### src/rtl/mmap_kron_wrapper_pkg.sv
// Shared types and constants for the QTree Kronecker-sum wrapper.
// Token layout is MSB-first: tag, value, weight.
package mMapKron_package;

  typedef logic [0:66] QTree_Int_t;
  typedef logic [0:32] Int_t;

  localparam logic [2:0] TAG_EMPTY = 3'd0;
  localparam logic [2:0] TAG_LEAF  = 3'd1;
  localparam logic [2:0] TAG_NODE  = 3'd2;

  localparam int TAG_HI = 0;
  localparam int TAG_LO = 2;
  localparam int VAL_HI = 3;
  localparam int VAL_LO = 34;
  localparam int WGT_HI = 35;
  localparam int WGT_LO = 66;
  localparam int WORD_W = 32;

  // FSM state encoding
  localparam logic [1:0] ST_LOAD_A = 2'd0;
  localparam logic [1:0] ST_LOAD_B = 2'd1;
  localparam logic [1:0] ST_MUL    = 2'd2;
  localparam logic [1:0] ST_OUT    = 2'd3;

  function automatic logic [2:0] tok_tag(input QTree_Int_t t);
    return t[TAG_HI:TAG_LO];
  endfunction

  function automatic logic [WORD_W-1:0] tok_value(input QTree_Int_t t);
    return t[VAL_HI:VAL_LO];
  endfunction

  function automatic logic [WORD_W-1:0] tok_weight(input QTree_Int_t t);
    return t[WGT_HI:WGT_LO];
  endfunction

endpackage

### src/rtl/mmap_kron_wrapper_if.sv
// Token-in / result-out handshake bundle for mmap_kron_wrapper.
interface mmap_kron_wrapper_if;
  import mMapKron_package::*;

  QTree_Int_t i_tdata;
  logic       i_tlast;
  logic       i_tvalid;
  logic       i_tready;
  logic       o_tready;
  Int_t       o_tdata;

  modport slave (
    input  i_tdata, i_tlast, i_tvalid, o_tready,
    output i_tready, o_tdata
  );

  modport master (
    output i_tdata, i_tlast, i_tvalid, o_tready,
    input  i_tready, o_tdata
  );
endinterface

### src/rtl/mmap_kron_wrapper_qtree_sum_acc.sv
// Per-tree accumulator: sums leaf products and checks the preorder slot count.
// Reused for tree A then tree B; restarts itself at each tlast, err stays sticky.
module qtree_sum_acc
  import mMapKron_package::*;
#(
  parameter int CNT_W = 16
) (
  input  logic              aclk,
  input  logic              areset,
  input  logic              clr,
  input  logic              tok_en,
  input  logic              tok_last,
  input  logic [2:0]        tag,
  input  logic [WORD_W-1:0] value,
  input  logic [WORD_W-1:0] weight,
  output logic [WORD_W-1:0] sum_next,
  output logic              err
);

  localparam logic [CNT_W-1:0] CNT_MAX = '1;
  localparam logic [CNT_W-1:0] CNT_ONE = CNT_W'(1);
  localparam logic [CNT_W-1:0] CNT_NODE_INC = CNT_W'(3);

  logic [WORD_W-1:0] sum_q;
  logic [WORD_W-1:0] leaf_prod;
  logic [CNT_W-1:0]  pend_q;
  logic [CNT_W-1:0]  pend_next;
  logic              bad;

  assign leaf_prod = value * weight;
  assign sum_next  = sum_q + ((tag == TAG_LEAF) ? leaf_prod : '0);

  // Node nets +3 (consumes one slot, opens four); both directions saturate
  always_comb begin
    pend_next = pend_q;
    if (tag == TAG_NODE) begin
      if (pend_q > (CNT_MAX - CNT_NODE_INC)) pend_next = CNT_MAX;
      else                                   pend_next = pend_q + CNT_NODE_INC;
    end else if (pend_q != '0) begin
      pend_next = pend_q - CNT_ONE;
    end
  end

  assign bad = tok_last ? (pend_next != '0) : (pend_next == '0);

  always_ff @(posedge aclk or posedge areset) begin
    if (areset) begin
      sum_q  <= '0;
      pend_q <= CNT_ONE;
      err    <= 1'b0;
    end else if (clr) begin
      sum_q  <= '0;
      pend_q <= CNT_ONE;
      err    <= 1'b0;
    end else if (tok_en) begin
      err <= err | bad;
      if (tok_last) begin
        sum_q  <= '0;
        pend_q <= CNT_ONE;
      end else begin
        sum_q  <= sum_next;
        pend_q <= pend_next;
      end
    end
  end

endmodule

### src/rtl/mmap_kron_wrapper.sv
// Streaming sum(kron(A,B)) = sum(A)*sum(B) over two serialized quadtrees.
//
// state   | meaning
// LOAD_A  | accepting tree A tokens into the accumulator
// LOAD_B  | accepting tree B tokens, sum(A) already latched
// MUL     | one cycle: register product (or all-ones on malformed input)
// OUT     | hold tagged result until o_tready
module mmap_kron_wrapper
  import mMapKron_package::*;
#(
  parameter int CNT_W = 16
) (
  input  logic                aclk,
  input  logic                areset,
  mmap_kron_wrapper_if.slave  bus
);

  logic [1:0]        state_q;
  logic              run_q;
  logic [WORD_W-1:0] sum_a_q;
  logic [WORD_W-1:0] sum_b_q;
  logic [WORD_W-1:0] product;
  logic [WORD_W-1:0] acc_sum_next;
  logic              acc_err;
  logic              tok_en;
  logic              done_clr;
  Int_t              o_q;

  // run_q keeps i_tready low until the first edge after reset release
  assign bus.i_tready = run_q & ((state_q == ST_LOAD_A) || (state_q == ST_LOAD_B));
  assign bus.o_tdata  = o_q;
  assign tok_en       = bus.i_tvalid & bus.i_tready;
  assign done_clr     = (state_q == ST_OUT) & bus.o_tready;
  assign product      = sum_a_q * sum_b_q;

  qtree_sum_acc #(.CNT_W(CNT_W)) u_acc (
    .aclk     (aclk),
    .areset   (areset),
    .clr      (done_clr),
    .tok_en   (tok_en),
    .tok_last (bus.i_tlast),
    .tag      (tok_tag(bus.i_tdata)),
    .value    (tok_value(bus.i_tdata)),
    .weight   (tok_weight(bus.i_tdata)),
    .sum_next (acc_sum_next),
    .err      (acc_err)
  );

  always_ff @(posedge aclk or posedge areset) begin
    if (areset) begin
      state_q <= ST_LOAD_A;
      run_q   <= 1'b0;
      sum_a_q <= '0;
      sum_b_q <= '0;
      o_q     <= '0;
    end else begin
      run_q <= 1'b1;
      case (state_q)
        ST_LOAD_A: if (tok_en && bus.i_tlast) begin
          sum_a_q <= acc_sum_next;
          state_q <= ST_LOAD_B;
        end
        ST_LOAD_B: if (tok_en && bus.i_tlast) begin
          sum_b_q <= acc_sum_next;
          state_q <= ST_MUL;
        end
        ST_MUL: begin
          o_q     <= {1'b1, (acc_err ? 32'hFFFF_FFFF : product)};
          state_q <= ST_OUT;
        end
        default: if (bus.o_tready) begin
          o_q     <= '0;
          sum_a_q <= '0;
          sum_b_q <= '0;
          state_q <= ST_LOAD_A;
        end
      endcase
    end
  end

endmodule

### src/flat_wrapper.sv
// flat-port wrapper written by rule: the top's interface ports become plain ports
module mmap_kron_wrapper_flat import mMapKron_package::*;
#(
  parameter int CNT_W = 16
)
  (aclk, areset, bus_i_tdata, bus_i_tlast, bus_i_tvalid, bus_o_tready, bus_i_tready, bus_o_tdata);
  mmap_kron_wrapper_if bus_i ();
  input  logic aclk;
  input  logic areset;
  input wire logic [$bits(bus_i.i_tdata)-1:0] bus_i_tdata;
  input wire logic [$bits(bus_i.i_tlast)-1:0] bus_i_tlast;
  input wire logic [$bits(bus_i.i_tvalid)-1:0] bus_i_tvalid;
  input wire logic [$bits(bus_i.o_tready)-1:0] bus_o_tready;
  output wire logic [$bits(bus_i.i_tready)-1:0] bus_i_tready;
  output wire logic [$bits(bus_i.o_tdata)-1:0] bus_o_tdata;
  assign bus_i.i_tdata = bus_i_tdata;
  assign bus_i.i_tlast = bus_i_tlast;
  assign bus_i.i_tvalid = bus_i_tvalid;
  assign bus_i.o_tready = bus_o_tready;
  assign bus_i_tready = bus_i.i_tready;
  assign bus_o_tdata = bus_i.o_tdata;
  mmap_kron_wrapper #(.CNT_W(CNT_W)) u_core (.aclk(aclk), .areset(areset), .bus(bus_i));
endmodule
### config.mk
export PLATFORM = ihp-sg13g2
export DESIGN_NAME = mmap_kron_wrapper_flat
export DESIGN_NICKNAME = d
export VERILOG_FILES = /design/src/rtl/mmap_kron_wrapper_pkg.sv /design/src/rtl/mmap_kron_wrapper_if.sv /design/src/rtl/mmap_kron_wrapper_qtree_sum_acc.sv /design/src/rtl/mmap_kron_wrapper.sv /design/src/flat_wrapper.sv
export SDC_FILE = /design/constraint.sdc
export NUM_CORES = 2
export LEC_CHECK = 0
export ABC_AREA = 1
export BUFFER_PORTS_ARGS = -buffer_cell sg13g2_buf_1
export CORE_MARGIN = 25
export CORE_UTILIZATION = 60
export CTS_BUF_LIST = sg13g2_buf_16
export CTS_CLUSTER_SIZE = 4
export DETAILED_ROUTE_END_ITERATION = 10
export GPL_TIMING_DRIVEN = 0
export PLACE_DENSITY = 0.88
export SLEW_MARGIN = 10
export SYNTH_ARGS = -nofsm -noshare
export SYNTH_HDL_FRONTEND = slang
export SYNTH_SLANG_ARGS = --single-unit
### constraint.sdc
create_clock -name aclk -period 5.83 [get_ports aclk]
set_clock_uncertainty 0.15 [all_clocks]
set_input_delay 0.2915 -clock aclk [delete_from_list [all_inputs] [get_ports aclk]]
set_output_delay 0.2915 -clock aclk [all_outputs]
set_load 0.02 [all_outputs]
==> impl_metrics.toml <==
[status]
outcome = "finished with violations"
violations_in_the_final_reports = "max-fanout violations"

[hold_path]
worst_min_delay_path_class = "register to register"

[layout]
multi_input_combinational_cell_area_um2 = 64000
layout.area.seq_um2 = 7300
nNetsFinal = 8257
total_of_fill_cells_in_the_finished_design = 7281
layout-drive-gt1-share_pct = 6.90
layout.core_utilization_pct = 63.6
flow.area_growth_from_synthesis_pct = 5.50

[logic_synthesis]
synth_compound_area_share_pct = 12.6
simple_gate_area_share_of_the_yosys_netlist_pct = 35.3
synth.yosys.warnings = 1
synthXorXnorAreaFrac_pct = 30.8
muxShareOfSynthArea_pct = 0
postSynthCellCount = 7837
cell_taking_the_most_area_after_synthesis = "sg13g2_nand2_1"
synthesis.nets = 7909
synth_area_per_cell_um2 = 10.4
synth.top_cells.by_area = "sg13g2_nand2_1, sg13g2_xnor2_1, sg13g2_xor2_1, sg13g2_dfrbpq_1, sg13g2_a21oi_1"
mappedNetlistArea_um2 = 81300
synth-seq-cells = 149
seq_area_frac_synth_pct = 8.98
yosysTopAreaCellShare_pct = 15.9
synth.distinct_cells = 34
main_combinational_cell_family_by_area_after_synthesis = "simple AND/OR/NAND/NOR gates"

[sta]
slew-limit-headroom_pct = 82.6
setup_total_negative_slack_ns = 0
max_clock_freq_ghz = 0.184
report.final.setup_viol = 0
worst_slew_pin_slew_ns = 0.436
fanout_violations = 1
final_max_slew_viol_count = 0
timing.hold.ws_ns = 0.141
timing.final.crit_share_pct = 93.1
finalHoldViolations = 0
period_needed_ns = 5.43

[detailed_routing]
drtIter0Drc = 4131
dr_total_vias = 49100
routed_wl_mm = 191
avgRoutedWirePerCell_um = 23.3
drt_pre_antenna_iters = 5
detail_route.vias_per_cell = 5.99
drc = 0
final_antenna_net_count = 0

[clocking]
tritoncts = "done"
inserted_clock_buffers = 49
clock_transition_time_at_the_flip_flop_clock_pins_of_the_worst_setup_and_hold_paths_ns = 0.02
ctsHoldBuffers = 0
clock-root-buffer = "sg13g2_buf_16"
cts_num_sinks = 149
worst_case_clock_buffer_depth = 3
h_tree_levels = 5
worstSkewPairLatency_ns = 0.30

[worst_setup_path]
cell_with_the_biggest_individual_delay_on_the_critical_path = "sg13g2_buf_1"
setup.worst_path.start_class = "input pin"
worstSetupEndpointType = "register"
critical-path-max-stage-delay_ns = 0.24
setup.worst_path.class = "input pin to register"
arrival_ns = 5.46
worst-endpoint-required_ns = 5.87
worst_path_most_repeated_cell = "sg13g2_nand2_2"
cp_max_fo = 8

[power_and_ir_drop]
power-per-cell-area_nw_per_um2 = 242
max-vdd-ir-drop_uv = 14900
leakage_power_nw = 3540

[placed_design]
place_hpwl_mm = 164
port_buffer_count = 50
place.gp.congestion = 0.505

[run]
maxCapViolCount = 0

[floorplan]
start_util_pct = 60.3
ioPinCount = 106
chip_height_um = 418
core-area_um2 = 135000
placementRows = 97
die_area_um2 = 175000
die-width_um = 418
nWellTaps = 0

[grt]
first_global_vias = 44600
grt_overflow_total = 0
groute.usage.overall_pct = 13.7
wire_length_of_the_first_global_routing_pass_mm = 293
initial_antenna_violation_count = 2
grt_start_max_net_pins = 17
-- cells in the mapped netlist --
library cell,count
sg13g2_nand2b_1,271
sg13g2_a21oi_2,20
sg13g2_nor4_1,2
sg13g2_and2_1,139
sg13g2_xnor2_1,883
sg13g2_and3_1,1
sg13g2_a22oi_1,40
sg13g2_a21oi_1,573
sg13g2_buf_2,115
sg13g2_nor3_1,15
sg13g2_or2_1,15
sg13g2_nand4_1,7
sg13g2_buf_16,24
sg13g2_nor2_2,24
sg13g2_dfrbpq_1,149
sg13g2_buf_8,32
sg13g2_nand3_1,297
sg13g2_nor2b_2,9
sg13g2_nand2_2,193
sg13g2_nand2b_2,7
sg13g2_xor2_1,844
sg13g2_nor2b_1,203
sg13g2_inv_2,30
sg13g2_nand3b_1,17
sg13g2_nor2_1,598
sg13g2_nor3_2,1
sg13g2_nand2_1,1777
sg13g2_tiehi,1
sg13g2_o21ai_1,296
sg13g2_buf_1,210
sg13g2_a21o_1,128
sg13g2_inv_1,869
sg13g2_inv_4,5
sg13g2_buf_4,42
-- worst max-delay path: cells and delay by family --
family | cells | cell delay, ns
buf+inv | 13 | 1.20
simple gates | 44 | 3.25
xor+xnor | 2 | 0.29
compound gates | 3 | 0.43
-- logic make-up (layout without fill, tap and decap cells) --
kind of cell    count (synthesis)  after routing
compound gates               1057           1057
xor+xnor                     1727           1727
buf+inv                      1327           1684
flops                         149            149
other cells                     1              2
simple gates                 3576           3576
-- timing repair --
action                                  in CTS  in global routing
gates resized for setup                      0                 13
setup buffers                                0                  1
endpoints found under the setup margin       0                 14
-- power breakdown --
part | internal (W) | switching (W)
combinational | 0.00723 | 0.00989
sequential | 0.00182 | 0.0000800
clock | 0.00122 | 0.000499
-- cell type report --
class	count	share of cell area, %
clock inverter	11	0.0698
sequential	149	8.51
inverter	904	5.83
buffer	423	5.85
multi-input combinational	6360	74.6
antenna	1	0.00635
clock buffer	49	2.59
timing repair buffer	297	2.54
tie	1	0.00846
-- per-stage QoR --
stage | area, um2 | worst slack (ns) | total power [W] | cells
2_1_floorplan | 81300 | 1.21 | 0.0158 | 7837
3_3_place_gp | 81700 | 0.686 | 0.0179 | 7887
3_5_place_dp | 83500 | -0.185 | 0.0187 | 8133
4_1_cts | 85700 | 0.156 | 0.0205 | 8193
5_1_grt | 85800 | -0.00485 | 0.0225 | 8195
6_report | 85800 | 0.402 | 0.0207 | 8195
-- state kept, by name, summed over array words and instances (netlist names) --
| signal | count |
|---|---|
| u_core.bus.o_tdata | 33 |
| u_core.sum_a_q | 32 |
| u_core.sum_b_q | 32 |
| u_core.u_acc.sum_q | 32 |
| u_core.u_acc.pend_q | 16 |
| u_core.state_q | 2 |
| u_core.run_q | 1 |
| u_core.u_acc.err | 1 |
-- routing by layer --
| metal | GRT usage [%] | up-vias | routed length, um |
|---|---|---|---|
| Metal2 | 34.3 | 21500 | 91200 |
| Metal3 | 19.0 | 2877 | 72200 |
| Metal1 | - | 24600 | - |
| Metal4 | 3.08 | 63 | 26700 |
| Metal5 | 0.0692 | - | 696 |
-- worst paths after layout --
kind                                        start                      to  slack (ns)  cells after the start
min                        u_core.bus.o_tdata[31]  u_core.bus.o_tdata[31]        0.14                      2
min reg2reg                u_core.bus.o_tdata[31]  u_core.bus.o_tdata[31]        0.14                      2
max                                bus_i_tdata[3]      u_core.sum_a_q[30]        0.40                     62
max in group asynchronous                  areset      u_core.sum_b_q[26]        4.03                      7
max reg2reg                     u_core.sum_a_q[4]  u_core.bus.o_tdata[31]        0.50                     41
min in group asynchronous                  areset  u_core.bus.o_tdata[20]        0.40                      3
-- cell usage in the layout (no fill, tap or decap), types with 15 or more instances in the layout --
master	Yosys	routed
sg13g2_buf_16	24	73
sg13g2_nand2_1	1777	1777
sg13g2_nand2_2	193	193
sg13g2_nand3b_1	17	17
sg13g2_buf_8	32	32
sg13g2_a21o_1	128	128
sg13g2_buf_4	42	42
sg13g2_a22oi_1	40	40
sg13g2_nor3_1	15	15
sg13g2_buf_2	115	129
sg13g2_nor2b_1	203	203
sg13g2_o21ai_1	296	296
sg13g2_inv_2	30	30
sg13g2_buf_1	210	493
sg13g2_nor2_1	598	598
sg13g2_nand3_1	297	297
sg13g2_dfrbpq_1	149	149
sg13g2_nand2b_1	271	271
sg13g2_and2_1	139	139
sg13g2_or2_1	15	15
sg13g2_xor2_1	844	844
sg13g2_nor2_2	24	24
sg13g2_inv_1	869	880
sg13g2_xnor2_1	883	883
sg13g2_a21oi_1	573	573
sg13g2_a21oi_2	20	20
Power figures use the tool's default switching activity.
